File: config.mk
export PLATFORM = ihp-sg13g2
export DESIGN_NAME = ieee_to_fixed_seq
export DESIGN_NICKNAME = d
export VERILOG_FILES = /design/src/rtl/ieee_fixed_pkg.sv /design/src/rtl/ieee_classify.sv /design/src/rtl/ieee_to_fixed_seq.sv
export SDC_FILE = /design/constraint.sdc
export NUM_CORES = 1
export LEC_CHECK = 0
export ABC_AREA = 1
export BUFFER_PORTS_ARGS = -buffer_cell sg13g2_buf_2
export CAP_MARGIN = 20
export CORE_AREA = 18 18 170 173
export DETAILED_ROUTE_END_ITERATION = 6
export DIE_AREA = 0 0 188 191
export GPL_TIMING_DRIVEN = 0
export HOLD_SLACK_MARGIN = 0.02
export PLACE_DENSITY_LB_ADDON = 0.2
export SETUP_SLACK_MARGIN = 0.2
export SLEW_MARGIN = 5
export SYNTH_ARGS = -nofsm -noshare
export SYNTH_HDL_FRONTEND = slang
export SYNTH_HIERARCHICAL = 1
export SYNTH_SLANG_ARGS = --single-unit
File: constraint.sdc
create_clock -name clk -period 1.35 [get_ports clk]
set_input_delay 0.27 -clock clk [delete_from_list [all_inputs] [get_ports clk]]
set_output_delay 0.27 -clock clk [all_outputs]
set_load 0.01 [all_outputs]
File: src/rtl/ieee_fixed_pkg.sv
// Shared types and helpers for the float-to-fixed converter.
package ieee_fixed_pkg;

  // Converter control states.
  typedef enum logic [2:0] {
    ST_IDLE,
    ST_CLASS,
    ST_SHL,
    ST_SHR,
    ST_FIN
  } state_t;

  // Outcome of classifying the accepted operand, in priority order.
  typedef enum logic [2:0] {
    ACT_NAN,
    ACT_INF,
    ACT_ZERO,
    ACT_SAT,
    ACT_UFLOW,
    ACT_SHL,
    ACT_SHR,
    ACT_DONE
  } action_t;

  // Bit position of the exponent LSB in a {sign, exp, man} word.
  function automatic int exp_lsb(input int man_w);
    return man_w;
  endfunction

  // Bit position of the sign in a {sign, exp, man} word.
  function automatic int sign_bit(input int exp_w, input int man_w);
    return exp_w + man_w;
  endfunction

  // True when the low exp_w bits of exp_field are all ones (inf/NaN encoding).
  function automatic logic exp_all_ones(input logic [31:0] exp_field, input int exp_w);
    logic [31:0] mask;
    mask = (32'd1 << exp_w) - 32'd1;
    return (exp_field & mask) == mask;
  endfunction

endpackage

File: src/rtl/ieee_classify.sv
// Combinational front end: splits the operand into fields, builds the
// initial work word, and decides which path the converter takes.
module ieee_classify
  import ieee_fixed_pkg::*;
#(
  parameter int EXP_W  = 8,
  parameter int MAN_W  = 23,
  parameter int INT_W  = 16,
  parameter int FRAC_W = 16,
  parameter int BIAS   = 2**(EXP_W-1) - 1,
  parameter int CNT_W  = 5
) (
  input  logic [EXP_W+MAN_W:0]      float_in,
  output logic                      sign,
  output action_t                   action,
  output logic [CNT_W-1:0]          cnt,
  output logic [INT_W+FRAC_W-1:0]   w_init,
  output logic                      dropped
);

  localparam int EXP_LSB  = exp_lsb(MAN_W);
  localparam int SIGN_BIT = sign_bit(EXP_W, MAN_W);
  localparam logic signed [EXP_W:0] BIAS_S = (EXP_W+1)'(BIAS);
  localparam logic signed [EXP_W:0] DEN_E  = (EXP_W+1)'(1 - BIAS);

  logic [EXP_W-1:0]        exp_f;
  logic [MAN_W-1:0]        man_f;
  logic [FRAC_W-1:0]       man_al;
  logic                    hidden;
  logic                    exp_max;
  logic                    man_nz;
  logic signed [EXP_W:0]   e_eff;
  int                      e_int;

  assign sign    = float_in[SIGN_BIT];
  assign exp_f   = float_in[SIGN_BIT-1:EXP_LSB];
  assign man_f   = float_in[EXP_LSB-1:0];
  assign hidden  = |exp_f;
  assign man_nz  = |man_f;
  assign exp_max = exp_all_ones(32'(exp_f), EXP_W);

  // Mantissa is MSB-aligned directly below the hidden bit; surplus LSBs are
  // truncated and remembered as inexact, a short mantissa is zero-padded.
  generate
    if (MAN_W > FRAC_W) begin : g_trunc
      assign man_al  = man_f[MAN_W-1 -: FRAC_W];
      assign dropped = |man_f[MAN_W-FRAC_W-1:0];
    end else if (MAN_W == FRAC_W) begin : g_exact
      assign man_al  = man_f;
      assign dropped = 1'b0;
    end else begin : g_pad
      assign man_al  = {man_f, {(FRAC_W-MAN_W){1'b0}}};
      assign dropped = 1'b0;
    end
  endgenerate

  // Denormals use the fixed exponent 1-BIAS with a zero hidden bit.
  assign e_eff = hidden ? ($signed({1'b0, exp_f}) - BIAS_S) : DEN_E;
  assign e_int = int'(e_eff);

  // Priority decode of the operand class and the alignment shift count.
  always_comb begin
    w_init             = '0;
    w_init[FRAC_W:0]   = {hidden, man_al};
    cnt                = '0;
    action             = ACT_DONE;
    if (exp_max && man_nz) begin
      action = ACT_NAN;
    end else if (exp_max) begin
      action = ACT_INF;
    end else if (!hidden && !man_nz) begin
      action = ACT_ZERO;
    end else if (e_int >= INT_W) begin
      action = ACT_SAT;
    end else if (-e_int > FRAC_W) begin
      action = ACT_UFLOW;
    end else if (e_int > 0) begin
      action = ACT_SHL;
      cnt    = CNT_W'(e_int);
    end else if (e_int < 0) begin
      action = ACT_SHR;
      cnt    = CNT_W'(-e_int);
    end
  end

endmodule

File: src/rtl/ieee_to_fixed_seq.sv
// Sequential float-to-fixed converter: classifies the operand, then aligns
// the work word one bit per clock and publishes INT_W.FRAC_W magnitude + sign.
//
// Handshake: start is accepted on a rising edge only while busy=0 (state
// IDLE); float_in is captured on that edge. busy stays high until the cycle
// in which done pulses for exactly one clock; the result outputs are valid
// from that cycle and hold until the next conversion completes. A start
// seen while busy is dropped, and a start during the done cycle is accepted.
module ieee_to_fixed_seq
  import ieee_fixed_pkg::*;
#(
  parameter int EXP_W  = 8,
  parameter int MAN_W  = 23,
  parameter int INT_W  = 16,
  parameter int FRAC_W = 16,
  parameter int BIAS   = 2**(EXP_W-1) - 1
) (
  input  logic                   clk,
  input  logic                   rst,
  input  logic                   start,
  input  logic [EXP_W+MAN_W:0]   float_in,
  output logic                   busy,
  output logic                   done,
  output logic                   sign_out,
  output logic [INT_W-1:0]       int_part,
  output logic [FRAC_W-1:0]      frac_part,
  output logic                   ovf,
  output logic                   inexact,
  output logic                   nan
);

  localparam int WW    = INT_W + FRAC_W;
  localparam int CNT_W = $clog2(((INT_W > FRAC_W) ? INT_W : FRAC_W) + 1);

  state_t               state, state_nxt;
  logic [EXP_W+MAN_W:0] float_r;
  logic [WW-1:0]        w_r, w_nxt;
  logic [CNT_W-1:0]     cnt_r, cnt_nxt;
  logic                 inx_r, inx_nxt;
  logic                 nan_r, nan_nxt;
  logic                 ovf_r, ovf_nxt;

  logic                 c_sign;
  action_t              c_action;
  logic [CNT_W-1:0]     c_cnt;
  logic [WW-1:0]        c_w;
  logic                 c_dropped;

  ieee_classify #(
    .EXP_W  (EXP_W),
    .MAN_W  (MAN_W),
    .INT_W  (INT_W),
    .FRAC_W (FRAC_W),
    .BIAS   (BIAS),
    .CNT_W  (CNT_W)
  ) u_classify (
    .float_in (float_r),
    .sign     (c_sign),
    .action   (c_action),
    .cnt      (c_cnt),
    .w_init   (c_w),
    .dropped  (c_dropped)
  );

  assign busy = (state != ST_IDLE);

  // Next-state and work-register update for classify and the shift loops.
  always_comb begin
    state_nxt = state;
    w_nxt     = w_r;
    cnt_nxt   = cnt_r;
    inx_nxt   = inx_r;
    nan_nxt   = nan_r;
    ovf_nxt   = ovf_r;
    case (state)
      ST_IDLE: begin
        if (start) state_nxt = ST_CLASS;
      end
      ST_CLASS: begin
        w_nxt     = c_w;
        cnt_nxt   = c_cnt;
        inx_nxt   = c_dropped;
        nan_nxt   = 1'b0;
        ovf_nxt   = 1'b0;
        state_nxt = ST_FIN;
        case (c_action)
          ACT_NAN: begin
            nan_nxt = 1'b1;
            w_nxt   = '0;
          end
          ACT_INF, ACT_SAT: begin
            ovf_nxt = 1'b1;
            w_nxt   = '1;
          end
          ACT_ZERO:  w_nxt = '0;
          ACT_UFLOW: begin
            w_nxt   = '0;
            inx_nxt = 1'b1;
          end
          ACT_SHL:   state_nxt = ST_SHL;
          ACT_SHR:   state_nxt = ST_SHR;
          ACT_DONE:  state_nxt = ST_FIN;
          default:   state_nxt = ST_FIN;
        endcase
      end
      ST_SHL: begin
        w_nxt   = w_r << 1;
        cnt_nxt = cnt_r - CNT_W'(1);
        if (cnt_r == CNT_W'(1)) state_nxt = ST_FIN;
      end
      ST_SHR: begin
        inx_nxt = inx_r | w_r[0];
        w_nxt   = w_r >> 1;
        cnt_nxt = cnt_r - CNT_W'(1);
        if (cnt_r == CNT_W'(1)) state_nxt = ST_FIN;
      end
      ST_FIN:  state_nxt = ST_IDLE;
      default: state_nxt = ST_IDLE;
    endcase
  end

  // State, work registers and the result registers published from FIN.
  always_ff @(posedge clk) begin
    if (rst) begin
      state     <= ST_IDLE;
      float_r   <= '0;
      w_r       <= '0;
      cnt_r     <= '0;
      inx_r     <= 1'b0;
      nan_r     <= 1'b0;
      ovf_r     <= 1'b0;
      done      <= 1'b0;
      sign_out  <= 1'b0;
      int_part  <= '0;
      frac_part <= '0;
      ovf       <= 1'b0;
      inexact   <= 1'b0;
      nan       <= 1'b0;
    end else begin
      state <= state_nxt;
      w_r   <= w_nxt;
      cnt_r <= cnt_nxt;
      inx_r <= inx_nxt;
      nan_r <= nan_nxt;
      ovf_r <= ovf_nxt;
      if (state == ST_IDLE && start) float_r <= float_in;
      done <= (state == ST_FIN);
      if (state == ST_FIN) begin
        sign_out  <= c_sign;
        int_part  <= w_r[WW-1:FRAC_W];
        frac_part <= w_r[FRAC_W-1:0];
        ovf       <= ovf_r;
        inexact   <= inx_r;
        nan       <= nan_r;
      end
    end
  end

endmodule

File: ihp-sg13g2_excerpts/config.mk
# Some lines of ihp-sg13g2/config.mk
# The design's config.mk overrides what is set with ?=.
export DONT_USE_CELLS += \
sg13g2_lgcp_1 \
sg13g2_sighold \
sg13g2_slgcp_1 \
sg13g2_dfrbp_2
export MIN_ROUTING_LAYER    ?= Metal2
export MAX_ROUTING_LAYER    ?= Metal5
File: ihp-sg13g2_excerpts/tech.lef
# Some lines of ihp-sg13g2/lef/sg13g2_tech.lef
LAYER Metal2
  TYPE ROUTING ;
  DIRECTION VERTICAL ;
  PITCH 0.48 ;
  WIDTH 0.20 ;
END Metal2
LAYER Metal3
  TYPE ROUTING ;
  DIRECTION HORIZONTAL ;
  PITCH 0.42 ;
  WIDTH 0.20 ;
END Metal3
LAYER Metal4
  TYPE ROUTING ;
  DIRECTION VERTICAL ;
  PITCH 0.48 ;
  WIDTH 0.20 ;
END Metal4
LAYER Metal5
  TYPE ROUTING ;
  DIRECTION HORIZONTAL ;
  PITCH 0.42 ;
  WIDTH 0.20 ;
END Metal5
# Some lines of ihp-sg13g2/lef/sg13g2_stdcell.lef
SITE CoreSite
  CLASS CORE ;
  SIZE 0.48 BY 3.78 ;
END CoreSite
File: ihp-sg13g2_excerpts/setRC.tcl
# Some lines of ihp-sg13g2/setRC.tcl
# kohm/um and pF/um, for estimates until the routed wires are extracted.
set_layer_rc -layer Metal2 -resistance 2.53519E-03 -capacitance 1.69121E-04
set_layer_rc -layer Metal3 -resistance 1.54329E-03 -capacitance 1.82832E-04
set_layer_rc -layer Metal4 -resistance 6.31424E-04 -capacitance 1.66454E-04
set_layer_rc -layer Metal5 -resistance 6.84051E-04 -capacitance 8.57431E-05
set_wire_rc -signal -resistance 2.07259E-03 -capacitance 1.73072E-04
set_wire_rc -clock -resistance 2.48603E-03 -capacitance 1.44812E-04
File: ihp-sg13g2_excerpts/cells.lib
/* Parts of the Liberty data used for synthesis and timing (excerpt, values as in the source). It
   holds, for a selection of cell families, the type with the most total area after synthesis of the
   first run. Some cells of the worst setup path after layout of the first run are included. Delay
   tables are given for some arcs of that path. Everything else is left out. */
/* ihp-sg13g2/lib/sg13g2_stdcell_typ_1p20V_25C.lib */
library (sg13g2_stdcell_typ_1p20V_25C) {
  delay_model : table_lookup;
  capacitive_load_unit (1,pf);
  leakage_power_unit : "1pW";
  time_unit : "1ns";
  voltage_unit : "1V";
  nom_temperature : 25;
  nom_voltage : 1.2;
  operating_conditions (sg13g2_stdcell_typ_1p20V_25C) {
    process : 1;
    temperature : 25;
    voltage : 1.2;
  }
  lu_table_template (TIMING_DELAY_7x7ds1) {
    variable_1 : input_net_transition;
    variable_2 : total_output_net_capacitance;
  }
  cell (sg13g2_a21oi_1) {
    area : 9.072;
    cell_leakage_power : 114.477;
    pin (Y) {
      direction : "output";
      function : "!((A1*A2)+B1)";
      max_capacitance : 0.3;
    }
    pin (A1) {
      direction : "input";
      capacitance : 0.00301392;
      rise_capacitance : 0.00298592;
      fall_capacitance : 0.00304192;
    }
    pin (A2) {
      direction : "input";
      capacitance : 0.00304949;
      rise_capacitance : 0.00309582;
      fall_capacitance : 0.00300316;
    }
    pin (B1) {
      direction : "input";
      capacitance : 0.00287829;
      rise_capacitance : 0.0029488;
      fall_capacitance : 0.00280779;
    }
  }
  cell (sg13g2_and2_1) {
    area : 9.072;
    pin (X) {
      direction : "output";
      function : "(A*B)";
      max_capacitance : 0.3;
      timing () {
        related_pin : "A";
        timing_sense : positive_unate;
        timing_type : combinational;
        cell_rise (TIMING_DELAY_7x7ds1) {
          index_1 ("0.0186, 0.0966, 0.174, 0.3294, 0.6408, 1.263, 2.5074");
          index_2 ("0.001, 0.0234, 0.039, 0.0648, 0.108, 0.18, 0.3");
          values ( \
            "0.0662975, 0.135082, 0.178785, 0.250414, 0.370133, 0.569514, 0.901405", \
            "0.0984872, 0.168245, 0.211872, 0.283658, 0.403311, 0.603293, 0.934841", \
            "0.119611, 0.190195, 0.234048, 0.305842, 0.425474, 0.624939, 0.957404", \
            "0.149466, 0.222967, 0.266575, 0.337999, 0.457728, 0.657588, 0.989787", \
            "0.189275, 0.270038, 0.31354, 0.384691, 0.503639, 0.703789, 1.03538", \
            "0.24278, 0.336912, 0.380839, 0.4522, 0.570777, 0.769751, 1.10164", \
            "0.314294, 0.430414, 0.478318, 0.550556, 0.670703, 0.870141, 1.2022" \
          );
        }
      }
    }
    pin (A) {
      direction : "input";
      capacitance : 0.00254256;
      rise_capacitance : 0.00254437;
      fall_capacitance : 0.00254074;
    }
    pin (B) {
      direction : "input";
      capacitance : 0.00253612;
      rise_capacitance : 0.0025895;
      fall_capacitance : 0.00248274;
    }
  }
  cell (sg13g2_dfrbpq_1) {
    area : 48.9888;
    cell_leakage_power : 510.516;
    pin (Q) {
      direction : "output";
      function : "IQ";
      max_capacitance : 0.3;
    }
    pin (CLK) {
      direction : "input";
      capacitance : 0.00276968;
      rise_capacitance : 0.00296935;
      fall_capacitance : 0.00253673;
    }
    pin (D) {
      direction : "input";
      capacitance : 0.00141962;
      rise_capacitance : 0.00140953;
      fall_capacitance : 0.00142972;
    }
    pin (RESET_B) {
      direction : "input";
      capacitance : 0.00508666;
      rise_capacitance : 0.00509659;
      fall_capacitance : 0.00507838;
    }
    ff (IQ,IQN) {
      clear : "RESET_B'";
      clocked_on : "CLK";
      next_state : "D";
    }
  }
  cell (sg13g2_inv_1) {
    area : 5.4432;
    cell_leakage_power : 63.0032;
    pin (Y) {
      direction : "output";
      function : "!(A)";
      max_capacitance : 0.3;
    }
    pin (A) {
      direction : "input";
      capacitance : 0.00286745;
      rise_capacitance : 0.0029192;
      fall_capacitance : 0.00281571;
    }
  }
  cell (sg13g2_nand2_1) {
    area : 7.2576;
    cell_leakage_power : 81.2456;
    pin (Y) {
      direction : "output";
      function : "!(A*B)";
      max_capacitance : 0.3;
    }
    pin (A) {
      direction : "input";
      capacitance : 0.00288593;
      rise_capacitance : 0.00292764;
      fall_capacitance : 0.00284422;
    }
    pin (B) {
      direction : "input";
      capacitance : 0.00297812;
      rise_capacitance : 0.00309603;
      fall_capacitance : 0.0028602;
    }
  }
  cell (sg13g2_o21ai_1) {
    area : 9.072;
    cell_leakage_power : 126.64;
    pin (Y) {
      direction : "output";
      function : "!((A1+A2)*B1)";
      max_capacitance : 0.3;
      timing () {
        related_pin : "A2";
        timing_sense : negative_unate;
        timing_type : combinational;
        cell_fall (TIMING_DELAY_7x7ds1) {
          index_1 ("0.0186, 0.0966, 0.174, 0.3294, 0.6408, 1.263, 2.5074");
          index_2 ("0.001, 0.0234, 0.039, 0.0648, 0.108, 0.18, 0.3");
          values ( \
            "0.0393224, 0.133673, 0.19786, 0.304057, 0.481726, 0.777599, 1.27088", \
            "0.0625656, 0.168741, 0.233757, 0.340186, 0.518086, 0.81456, 1.30742", \
            "0.0752713, 0.197652, 0.26575, 0.373535, 0.551716, 0.848064, 1.34173", \
            "0.0903018, 0.244209, 0.320506, 0.435625, 0.617644, 0.914489, 1.40805", \
            "0.105905, 0.314431, 0.408094, 0.540585, 0.739224, 1.04678, 1.54334", \
            "0.119384, 0.412472, 0.536391, 0.703169, 0.938571, 1.28172, 1.80436", \
            "0.127418, 0.532428, 0.707497, 0.935265, 1.23622, 1.65535, 2.25106" \
          );
        }
      }
    }
    pin (A1) {
      direction : "input";
      capacitance : 0.00337155;
      rise_capacitance : 0.00346418;
      fall_capacitance : 0.00327892;
    }
    pin (A2) {
      direction : "input";
      capacitance : 0.0033406;
      rise_capacitance : 0.00352754;
      fall_capacitance : 0.00315366;
    }
    pin (B1) {
      direction : "input";
      capacitance : 0.00320963;
      rise_capacitance : 0.00329962;
      fall_capacitance : 0.00311964;
    }
  }
}
# Cells and area after synthesis of the first run, for the excerpt's cell types
[synth_cell_usage]
columns = ["cell_type", "n", "area_um2"]
rows = [
  ["dfrbpq_1", 112, 5486.7],
  ["o21ai_1", 149, 1351.7],
  ["a21oi_1", 127, 1152.1],
  ["inv_1", 128, 696.7],
  ["nand2_1", 67, 486.3],
  ["and2_1", 3, 27.2],
  ["types not in the excerpt (24)", 205, 2054.8],
  ["all cells", 791, 11255.7],
]

# Slew, load and delay along the final worst setup path of the first run
# Extracted parasitics: loads include the wires, and delays are computed at the effective capacitance, not at the whole load.
[layout_launch]
path_kind = "register -> register"
launch_clk_at_ns = 0.3016
[layout_arcs]
columns = ["cell_type", "arc", "edge_in_out", "input_wire_delay_ns", "input_transition_ns", "fanout", "load_pF", "arc_delay_ns", "out_arrival_ns"]
rows = [
  ["dfrbpq_2", "CLK->Q", "rise->rise", 0.0000, 0.0303, 3, 0.0202, 0.2031, 0.5047],
  ["inv_4", "A->Y", "rise->fall", 0.0002, 0.0532, 3, 0.0151, 0.0337, 0.5386],
  ["nor3_2", "A->Y", "fall->rise", 0.0001, 0.0227, 2, 0.0083, 0.1036, 0.6424],
  ["buf_1", "A->X", "rise->rise", 0.0001, 0.0883, 1, 0.0066, 0.0959, 0.7384],
  ["buf_2", "A->X", "rise->rise", 0.0001, 0.0380, 1, 0.0077, 0.0756, 0.8141],
  ["buf_1", "A->X", "rise->rise", 0.0002, 0.0279, 1, 0.0033, 0.0604, 0.8746],
  ["buf_2", "A->X", "rise->rise", 0.0000, 0.0237, 1, 0.0054, 0.0652, 0.9399],
  ["buf_2", "A->X", "rise->rise", 0.0000, 0.0232, 1, 0.0111, 0.0736, 1.0136],
  ["buf_1", "A->X", "rise->rise", 0.0003, 0.0335, 1, 0.0094, 0.0807, 1.0945],
  ["buf_1", "A->X", "rise->rise", 0.0001, 0.0471, 1, 0.0062, 0.0773, 1.1719],
  ["buf_1", "A->X", "rise->rise", 0.0001, 0.0353, 1, 0.0042, 0.0661, 1.2381],
  ["buf_1", "A->X", "rise->rise", 0.0000, 0.0272, 1, 0.0051, 0.0652, 1.3034],
  ["buf_1", "A->X", "rise->rise", 0.0000, 0.0302, 1, 0.0070, 0.0723, 1.3758],
  ["buf_1", "A->X", "rise->rise", 0.0001, 0.0378, 1, 0.0042, 0.0672, 1.4431],
  ["buf_1", "A->X", "rise->rise", 0.0001, 0.0273, 1, 0.0047, 0.0641, 1.5073],
  ["buf_1", "A->X", "rise->rise", 0.0000, 0.0287, 1, 0.0046, 0.0645, 1.5718],
  ["and2_1", "A->X", "rise->rise", 0.0000, 0.0284, 1, 0.0084, 0.0930, 1.6648],
  ["o21ai_1", "A2->Y", "rise->fall", 0.0001, 0.0467, 1, 0.0053, 0.0667, 1.7316],
  ["nand3_1", "A->Y", "fall->rise", 0.0000, 0.0611, 1, 0.0044, 0.0500, 1.7816],
  ["nand2_1", "A->Y", "rise->fall", 0.0000, 0.0419, 1, 0.0034, 0.0477, 1.8293],
  ["nor2_1", "B->Y", "fall->rise", 0.0000, 0.0399, 1, 0.0037, 0.0580, 1.8873],
]
[layout_capture]
t_arrival_ns = 1.8874
required_ns = 1.5298
setup_slack_ns = -0.3576

==> flow_metrics.tcl, run 1 <==
set metrics [dict create \
    yosysTopAreaCellShare_pct 48.7 \
    route.detailed.drc 0 \
    critPathSlowestCell "dfrbpq_2" \
    synth_cell_types 30 \
    critPathTopFamily "buffers and inverters" \
    port_buffers 71 \
    gp_routability_congestion 0.498 \
    avgRoutedWirePerCell_um 22.5 \
    min_period_ps 1710 \
    synth_area_mm2 0.0113 \
    outcome "finished, violations left" \
    start_util_pct 49.1 \
    power_density_mw_per_mm2 935 \
    post-dp-hpwl_um 18600 \
    first_pass_iters 5 \
    period_share_pct 126 \
    setup_viol 39 \
    synth_cells 791 \
    numCtsBuffers 17 \
    n_antenna_cell 0 \
    drv_fanout 1 \
    layout-drive-gt1-share_pct 25.0 \
    path_common_cell "buf_1" \
    root_buffer "buf_8" \
    synth_seq_area_share_pct 48.7 \
    antenna_found_initial 0 \
    avgSynthCellArea_um2 14.2 \
    grt_pass1_wl_um 38800 \
    num_rows 40 \
    final_nets 1162 \
    cap_violations 0 \
    dieArea_mm2 0.0359 \
    die_h_um 191 \
    dp_cells 1038 \
    drt-initial-drc-count 428 \
    yosys-top-cells-area "dfrbpq_1 (49%), o21ai_1 (12%), a21oi_1 (10%)" \
    p_leak_nw 545 \
    path_cells "inv_4 -> nor3_2 -> buf_1 -> buf_2 -> buf_1 -> buf_2 -> buf_2 -> buf_1 -> buf_1 -> buf_1 -> buf_1 -> buf_1 -> buf_1 -> buf_1 -> buf_1 -> and2_1 -> o21ai_1 -> nand3_1 -> nand2_1 -> nor2_1" \
    syn_to_final_growth_pct 45.3 \
    slew_viol_final 0 \
    core-area_mm2 0.0229 \
    setup_ws_ps -358 \
    crit_buf_inv 14 \
    grt-ovfl-total 0 \
    clock_latency_ps 300 \
    worstMarginPinSlew_ps 221 \
    arrival_ps 1890 \
    crit_type "reg2reg" \
    cts_buffer_depth 2 \
    routed_wl_um 25700 \
    rsz0062_at_grt "true" \
    hold_viol_final 0 \
    maxSlewHeadroom_pct 91.2 \
    r2r_setup_slack_ps -360 \
    pre_cts_ws_ps -454 \
    fin_worst_skew_ps 4.87 \
    hp-class "in2reg" \
    nFillCells 1071 \
    fmax_mhz 586 \
    critPathRequiredTime_ps 1530 \
    yosysMostFrequentCell "o21ai_1" \
    cts_tree "built" \
    fin_cells 1140 \
    grt_start_max_net_pins 17 \
    ios 73 \
    path_max_fanout 3 \
    nWellTaps 0 \
    clk_pin_slew_worst_paths_ps 30 \
    cts_sinks 112 \
    yosys-top-cells-count "o21ai_1 (149), inv_1 (128), a21oi_1 (127), dfrbpq_1 (112), nand2_1 (67)" \
    dr_total_vias 6070 \
    hold_buffers 0 \
    yosysTopAreaCell "dfrbpq_1" \
    ant_nets 0 \
    violations "fanout limit, setup timing" \
    slowest_delay_ps 200 \
    grt_pass1_vias 5981 \
    fp.dieW_um 188 \
    viasPerCell 5.32 \
    yosysWarnings 4 \
    synth_ff_type "dfrbpq_1" \
    track_usage_pct 9.44 \
    vdd_drop_max_mv 10.3 \
    ys_ff_latch 112 \
    htreeDepth 4 \
    worst_setup_path_start_kind "flop" \
    end_kind "flop" \
]
==> registers in the layout, summed over array words and instances, names as in the netlist <==
signal,count
done,1
w_r,32
inexact,1
state,3
sign_out,1
cnt_r,5
int_part,16
ovf_r,1
ovf,1
nan_r,1
frac_part,16
float_r,32
nan,1
inx_r,1
==> final cells by class <==
| class | count | area, µm² | share of cell area (%) |
|---|---|---|---|
| plain buffers | 85 | 1210 | 7.40 |
| clock buffers | 32 | 858 | 5.25 |
| inverters | 136 | 806 | 4.93 |
| flip-flops and latches | 112 | 5500 | 33.6 |
| tie cells | 127 | 922 | 5.64 |
| multi-input cells | 456 | 4400 | 26.9 |
| repair buffers | 192 | 2660 | 16.2 |
==> logic make-up after synthesis <==
family	after synthesis	synth area share, %
DFF	112	48.7
other	2	0.129
and+or+nand+nor	153	11.2
buffers and inverters	221	15.0
xor gates and xnor gates	2	0.258
AOI/OAI and AO/OA	301	24.7
==> where the power goes <==
part / internal (mW) / switching (mW)
Clock: 1.90 / 0.957
Sequential: 6.01 / 0.589
Combinational: 3.08 / 2.75
Total: 11.0 / 4.30
==> what timing repair did <==
action                                  4_1_cts  5_1_grt
endpoints found under the setup margin      113      109
gates resized for setup                     117      113
pin swaps                                    28       53
setup buffers                                47       23
cloned                                        0        0
==> stage by stage <==
stage	hold slack (ps)	power [mW]	setup TNS, ps	instance area (µm²)	utilization [%]
finish	112	15.3	-8610	16400	71.3
global route	87.0	16.0	-13110	16400	71.3
CTS	100	14.4	-2850	15200	66.5
detailed placement	278	10.5	-26330	13200	57.7
global placement	276	10.2	-4360	12900	56.1
floorplan	264	9.19	0	12200	-
==> worst reg2reg max path, stage delays in order, from the launching register on <==
cell	delay, ps
dfrbpq_2	200
inv_4	30
nor3_2	100
buf_1	100
buf_2	80
buf_1	60
buf_2	70
buf_2	70
buf_1	80
buf_1	80
buf_1	70
buf_1	70
buf_1	70
buf_1	70
buf_1	60
buf_1	60
and2_1	90
o21ai_1	70
nand3_1	50
nand2_1	50
nor2_1	60
==> layer usage <==
layer   global-route usage [%]  up-vias  routed length [µm]
Metal1                       -     3198                   -
Metal2                    24.1     2657               13200
Metal3                    14.3      215               10800
Metal4                   0.603        0                1650
Metal5                       0        -                   0
==> final timing paths <==
check,start,depth (start not counted),endpoint
setup / recovery,float_r[25],20,cnt_r[4]
hold / removal,rst,2,nan_r
setup reg to reg,float_r[25],20,cnt_r[4]
hold reg to reg,sign_out,2,sign_out
==> placed cells by master, fill, tap and decap left out, types with 3 or more instances in the layout <==
cell      count
dfrbpq_1    105
inv_1       122
dfrbpq_2      7
tiehi       112
a22oi_1      23
nor2_2       13
nand2_2      10
o21ai_1     149
inv_2         5
nor2_1       23
buf_1       123
nand3_1       5
buf_16       47
a21oi_2      47
inv_4         8
buf_2       100
nand2_1      60
a21oi_1      80
buf_8        25
nor3_2        6
and2_1        3
buf_4        14
nand2b_1     25
tielo        15
Power figures use the tool's default switching activity.
==> run 2: changes to the inputs <==
--- a/config.mk
+++ b/config.mk
@@ -8,9 +8,9 @@
 export ABC_AREA = 1
 export BUFFER_PORTS_ARGS = -buffer_cell sg13g2_buf_2
 export CAP_MARGIN = 20
-export CORE_AREA = 18 18 170 173
+export CORE_AREA = 18 18 163 166
 export DETAILED_ROUTE_END_ITERATION = 6
-export DIE_AREA = 0 0 188 191
+export DIE_AREA = 0 0 181 184
 export GPL_TIMING_DRIVEN = 0
 export HOLD_SLACK_MARGIN = 0.02
 export PLACE_DENSITY_LB_ADDON = 0.2
@@ -18,5 +18,4 @@
 export SLEW_MARGIN = 5
 export SYNTH_ARGS = -nofsm -noshare
 export SYNTH_HDL_FRONTEND = slang
-export SYNTH_HIERARCHICAL = 1
 export SYNTH_SLANG_ARGS = --single-unit
==> run 2 against run 1 <==
  * The run still ends with fanout limit, setup timing unresolved
  * Largest cell class unchanged
  * Non-clock buffer count down 47
  * Area after synthesis down 9.0%
  * Count of clock-buffer cells in the layout unchanged
  * Via count down 9.5%
  * Die area down 7.3%
  * Wire length down 12%
  * Cell area down 12%
  * Critical path depth down 4
  * Critical path type unchanged
  * Sequential share of layout area up 4.6 points
  * Utilization down 1.8 points
==> flow_metrics.tcl, run 2 <==
set metrics [dict create \
    synth_area_mm2 0.0102 \
    reg_top3 "float_r x32, w_r x32" \
    worst_setup_path_start_kind "flop" \
    grt_pass1_wl_um 34000 \
    nFillCells 946 \
    final_nets 1006 \
    num_rows 38 \
    period_share_pct 118 \
    first_pass_iters 5 \
    clock_latency_ps 300 \
    grt_start_max_net_pins 17 \
    dr_total_vias 5493 \
    die_h_um 184 \
    drv_fanout 1 \
    design_area_mm2 0.0144 \
    yosys-top-cells-count "dfrbpq_1 (112), o21ai_1 (111), a21oi_1 (100), inv_1 (82), nand2_1 (48)" \
    start_util_pct 49.4 \
    yosysTopAreaCell "dfrbpq_1" \
    setup_viol 34 \
    yosysTopAreaCellShare_pct 53.6 \
    critPathRequiredTime_ps 1520 \
    numCtsBuffers 17 \
    synth_ff_type "dfrbpq_1" \
    ys_ff_latch 112 \
    cts_buffer_depth 2 \
    port_buffers 71 \
    dp_cells 885 \
    power_density_mw_per_mm2 757 \
    rsz0062_at_grt "true" \
    avgRoutedWirePerCell_um 23.0 \
    ant_nets 0 \
    nWellTaps 0 \
    vdd_drop_max_mv 16.7 \
    fin_worst_skew_ps 2.77 \
    avgSynthCellArea_um2 15.5 \
    most-common-layout-cells "buf_1 (113), tiehi (112), o21ai_1 (111), dfrbpq_1 (96), buf_2 (92)" \
    grt-ovfl-total 0 \
    final_common_cell "buf_1" \
    route.detailed.drc 0 \
    syn_to_final_growth_pct 40.9 \
    post-dp-hpwl_um 16200 \
    routed_wl_um 22600 \
    htreeDepth 4 \
    p_leak_nw 513 \
    root_buffer "buf_8" \
    wl_metal3_um 9700 \
    viasPerCell 5.58 \
    drt-initial-drc-count 329 \
    fmax_mhz 628 \
    n_antenna_cell 0 \
    ios 73 \
    pre_cts_ws_ps -578 \
    violations "fanout limit, setup timing" \
    placed_area_mm2 0.0120 \
    hp-class "in2reg" \
    path_max_fanout 8 \
    slew_viol_final 0 \
    layout-drive-gt1-share_pct 27.5 \
    maxSlewHeadroom_pct 91.0 \
    fin_cells 984 \
    track_usage_pct 8.79 \
    synth_cells 659 \
    synth_cell_types 29 \
    setup_ws_ps -242 \
    power_mw 10.9 \
    yosys-top-cells-area "dfrbpq_1 (54%), o21ai_1 (9.8%), a21oi_1 (8.9%)" \
    gp_routability_congestion 0.521 \
    antenna_found_initial 0 \
    wl_metal2_um 11600 \
    synth_seq_area_share_pct 53.6 \
    grt_pass1_vias 5360 \
    arrival_ps 1770 \
    dieArea_mm2 0.0333 \
    min_period_ps 1590 \
    clk_pin_slew_worst_paths_ps 30 \
    worstMarginPinSlew_ps 225 \
    outcome "finished, violations left" \
    hold_viol_final 0 \
    yosysMostFrequentCell "dfrbpq_1" \
    end_kind "flop" \
    wl_metal4_um 1260 \
    crit_type "reg2reg" \
    cts_tree "built" \
    yosysWarnings 1 \
    core-area_mm2 0.0208 \
    cap_violations 0 \
    fp.dieW_um 181 \
    cts_sinks 112 \
]
==> run 2: cell types whose count changed in the layout (fill, tap and decap cells not counted), moves of 20 or more <==
cell,before,now
nand3_1,5,30
inv_1,122,72
nor2_2,13,37
nand2b_1,25,2
nand2_1,60,34
o21ai_1,149,111
a21oi_2,47,27
==> run 2: per-stage QoR <==
stage	TNS (ps)	util [%]	hold WS, ps
after floorplan	0	-	269
after global placement	-1590	56.4	276
after detailed placement	-14500	57.9	277
after CTS	-3380	66.4	118
after global routing	-9620	69.5	112
final	-6220	69.5	137
==> run 2: critical path: stages (launching register included) <==
cell and delay, ps:
dfrbpq_1 200, nor2_1 90, nand2_2 70, nor2_2 90, buf_1 90, nand3_1 120, nand2_2 80, nand2_2 60
inv_2 40, nand3_1 100, buf_4 110, buf_8 70, buf_8 70, buf_16 70, buf_16 70, buf_16 80
a21oi_1 60
==> run 2: layout make-up <==
type	instances	area [µm²]	area share, %
clock buffer	32	858	5.95
inverter	86	512	3.54
tie	112	813	5.63
sequential	112	5520	38.2
timing repair buffer	182	2040	14.1
buffer	48	631	4.37
multi-input combinational	412	4060	28.1
==> run 2: logic make-up (layout without fill, tap and decap cells) <==
group,Yosys count,count (layout),share of synthesized area [%]
xor gates and xnor gates,5,5,0.709
AOI/OAI and AO/OA,244,244,22.8
and+or+nand+nor,163,163,13.5
DFF,112,112,53.6
buffers and inverters,134,348,9.37
other,1,112,0.0709
==> run 2: path summary, 6_finish.rpt <==
kind	startpoint	endpoint	slack (ps)	cells past startpoint
min reg2reg	frac_part[11]	frac_part[11]	280	2
min	float_in[0]	float_r[0]	140	3
max	float_r[10]	w_r[28]	-240	16
max reg2reg	float_r[10]	w_r[28]	-240	16
==> run 2: where the power goes <==
| part | internal, mW | switching (mW) | total [mW] |
|---|---|---|---|
| combinational | 1.17 | 1.23 | 2.40 |
| clock | 1.90 | 0.965 | 2.86 |
| sequential | 5.33 | 0.332 | 5.66 |
==> run 2: timing repair <==
item | CTS | global route
pin swaps | 26 | 18
resized for setup | 110 | 80
gates cloned | 0 | 0
setup buffers | 39 | 28
setup endpoints to repair | 106 | 100
hold buffers | 0 | 0
==> run 2: per-layer routing <==
layer   up-vias  track usage, %  share of wire [%]
Metal1     2843               -                  -
Metal2     2408            22.6                 51
Metal3      234            13.5                 43
Metal4        8           0.219                5.6
Metal5        -               0               0.30
==> run 3: changes to the inputs <==
--- a/config.mk
+++ b/config.mk
@@ -8,9 +8,11 @@
 export ABC_AREA = 1
 export BUFFER_PORTS_ARGS = -buffer_cell sg13g2_buf_2
 export CAP_MARGIN = 20
-export CORE_AREA = 18 18 163 166
+export CELL_PAD_IN_SITES_DETAIL_PLACEMENT = 2
+export CELL_PAD_IN_SITES_GLOBAL_PLACEMENT = 2
+export CORE_AREA = 18 18 201 204
 export DETAILED_ROUTE_END_ITERATION = 6
-export DIE_AREA = 0 0 181 184
+export DIE_AREA = 0 0 219 222
 export GPL_TIMING_DRIVEN = 0
 export HOLD_SLACK_MARGIN = 0.02
 export PLACE_DENSITY_LB_ADDON = 0.2
@@ -18,4 +20,5 @@
 export SLEW_MARGIN = 5
 export SYNTH_ARGS = -nofsm -noshare
 export SYNTH_HDL_FRONTEND = slang
+export SYNTH_HIERARCHICAL = 1
 export SYNTH_SLANG_ARGS = --single-unit
==> run 3 against run 2 <==
  * Count of clock-buffer cells in the layout stayed put
  * Critical endpoint is now w_r[9]
  * Combinational power grew to 2.9 times the previous value
  * Register-to-register slack got worse by 80 ps
  * Total power up 52%
  * Cell count increased by 19%
  * Sequential cell count unchanged
  * Highest routed layer is now Metal4
  * Worst hold slack worse by 28 ps
  * First-iteration DRC count down 9.1%
  * Utilization down 18 points
  * Clock power grew 3%
  * Via count rose by 19%
  * The run still ends with fanout limit, setup timing unresolved
  * Sequential power is 18% higher
==> flow_metrics.tcl, run 3 (synthesis gave the netlist of run 1 again) <==
set metrics [dict create \
    drt-initial-drc-count 299 \
    fp.dieW_um 219 \
    layout-drive-gt1-share_pct 27.8 \
    dr_total_vias 6535 \
    arrival_ps 1880 \
    n_antenna_cell 0 \
    die_h_um 222 \
    p_int_mw 11.5 \
    post-dp-hpwl_um 22500 \
    p_comb_share_pct 42.0 \
    power_frac_seq_pct 40.2 \
    hp-class "in2reg" \
    period_share_pct 124 \
    num_rows 48 \
    ios 73 \
    placed_area_mm2 0.0132 \
    grt_pass1_vias 6758 \
    avgRoutedWirePerCell_um 31.1 \
    grt_pass1_wl_um 49300 \
    p_leak_nw 1110 \
    min_period_ps 1670 \
    path_max_fanout 4 \
    fin_worst_skew_ps 23.2 \
    power_density_mw_per_mm2 968 \
    slew_viol_final 0 \
    pre_cts_ws_ps -576 \
    clock_latency_ps 320 \
    grt-ovfl-total 0 \
    setup_ws_ps -325 \
    design_area_mm2 0.0171 \
    numCtsBuffers 17 \
    critPathRequiredTime_ps 1550 \
    netSwitchingFraction_pct 30.7 \
    most-common-layout-cells "o21ai_1 (149), buf_1 (140), inv_1 (120), tiehi (112)" \
    hold_viol_final 0 \
    final_nets 1189 \
    crit_type "reg2reg" \
    htreeDepth 4 \
    cts_sinks 112 \
    rsz0062_at_grt "true" \
    first_pass_iters 5 \
    net-switching-power_mw 5.10 \
    clk_pin_slew_worst_paths_ps 30 \
    drv_fanout 1 \
    cts_buffer_depth 2 \
    p_clk_share_pct 17.9 \
    worstMarginPinSlew_ps 293 \
    core-area_mm2 0.0331 \
    reg_top3 "float_r x32, w_r x32" \
    vdd_drop_max_mv 17.4 \
    end_kind "flop" \
    track_usage_pct 9.04 \
    ant_nets 0 \
    outcome "finished, violations left" \
    antenna_found_initial 0 \
    syn_to_final_growth_pct 52.1 \
    worst_setup_path_start_kind "flop" \
    root_buffer "buf_8" \
    cts_tree "built" \
    start_util_pct 34.0 \
    dieArea_mm2 0.0486 \
    gp_routability_congestion 0.487 \
    final_common_cell "o21ai_1" \
    routed_wl_um 36300 \
    maxSlewHeadroom_pct 88.3 \
    setup_viol 47 \
    violations "fanout limit, setup timing" \
    route.detailed.drc 0 \
    nWellTaps 0 \
    cap_violations 0 \
    port_buffers 71 \
    viasPerCell 5.60 \
    nFillCells 2124 \
    grt_start_max_net_pins 17 \
    fmax_mhz 597 \
]
[run 3: cell types whose count changed in the layout (fill, tap and decap cells not counted), sizes merged, moves of 15 or more]
cell    change
a21oi      +27
buf        +74
inv        +50
nand2      +15
nand2b     +23
nand3      -25
nor2       -27
o21ai      +38
tielo      +15
[run 3: cell type report]
cell class | instances | area [µm²] | share of cell area, %
plain buffers | 85 | 1300 | 7.61
clock buffers | 32 | 858 | 5.01
inverters | 136 | 809 | 4.73
multi-input cells | 456 | 4500 | 26.3
flip-flops and latches | 112 | 5510 | 32.2
tie cells | 127 | 922 | 5.38
repair buffers | 219 | 3230 | 18.9
[run 3: repair_timing]
action                     in CTS  in global routing
setup buffers                  61                 36
setup endpoints to repair     113                113
pin swaps                      53                 54
hold buffers                    0                  0
gates resized for setup       216                 77
[run 3: worst paths after layout]
| path | from | end | slack (ps) | cells past startpoint |
|---|---|---|---|---|
| worst max-delay path | float_r[25] | w_r[9] | -320 | 14 |
| worst min-delay path | rst | nan_r | 110 | 2 |
| worst max register to register | float_r[25] | w_r[9] | -320 | 14 |
| worst min register to register | int_part[9] | int_part[9] | 290 | 2 |
[run 3: per-layer routing]
metal | GRT usage (%) | up-vias | routed length, µm
Metal5 | 0 | - | 0
Metal4 | 0.101 | 0 | 974
Metal3 | 13.4 | 123 | 14400
Metal2 | 23.9 | 3161 | 20900
Metal1 | - | 3251 | -
[run 3: power by group through the flow]
stage / registers, mW / clock network (mW) / logic (mW)
CTS: 6.62 / 2.98 / 5.94
floorplan: 6.48 / 0 / 2.71
global route: 6.76 / 3.14 / 7.44
global placement: 6.64 / 0 / 3.78
detailed placement: 6.66 / 0 / 4.08
finish: 6.66 / 2.96 / 6.96
[run 3: metrics by stage]
step | hold slack, ps | utilization [%] | total power, mW | instances | setup TNS [ps]
6_report | 109 | 51.7 | 16.6 | 1167 | -11130
5_1_grt | 97.5 | 51.7 | 17.3 | 1167 | -15030
4_1_cts | 106 | 49.3 | 15.5 | 1131 | -6270
3_5_place_dp | 278 | 40.0 | 10.7 | 1038 | -36000
3_3_place_gp | 277 | 38.9 | 10.4 | 987 | -7760
2_1_floorplan | 264 | - | 9.19 | 916 | 0
[run 3: worst max-delay path, cell delays in order, from the launching register on]
cell	delay, ps
dfrbpq_2	220
inv_2	50
nor3_2	140
nand4_1	190
buf_1	120
nor2_2	90
inv_2	40
nor2b_2	90
o21ai_1	100
buf_4	140
buf_8	80
buf_1	90
o21ai_1	110
nand2_1	70
a21oi_1	60
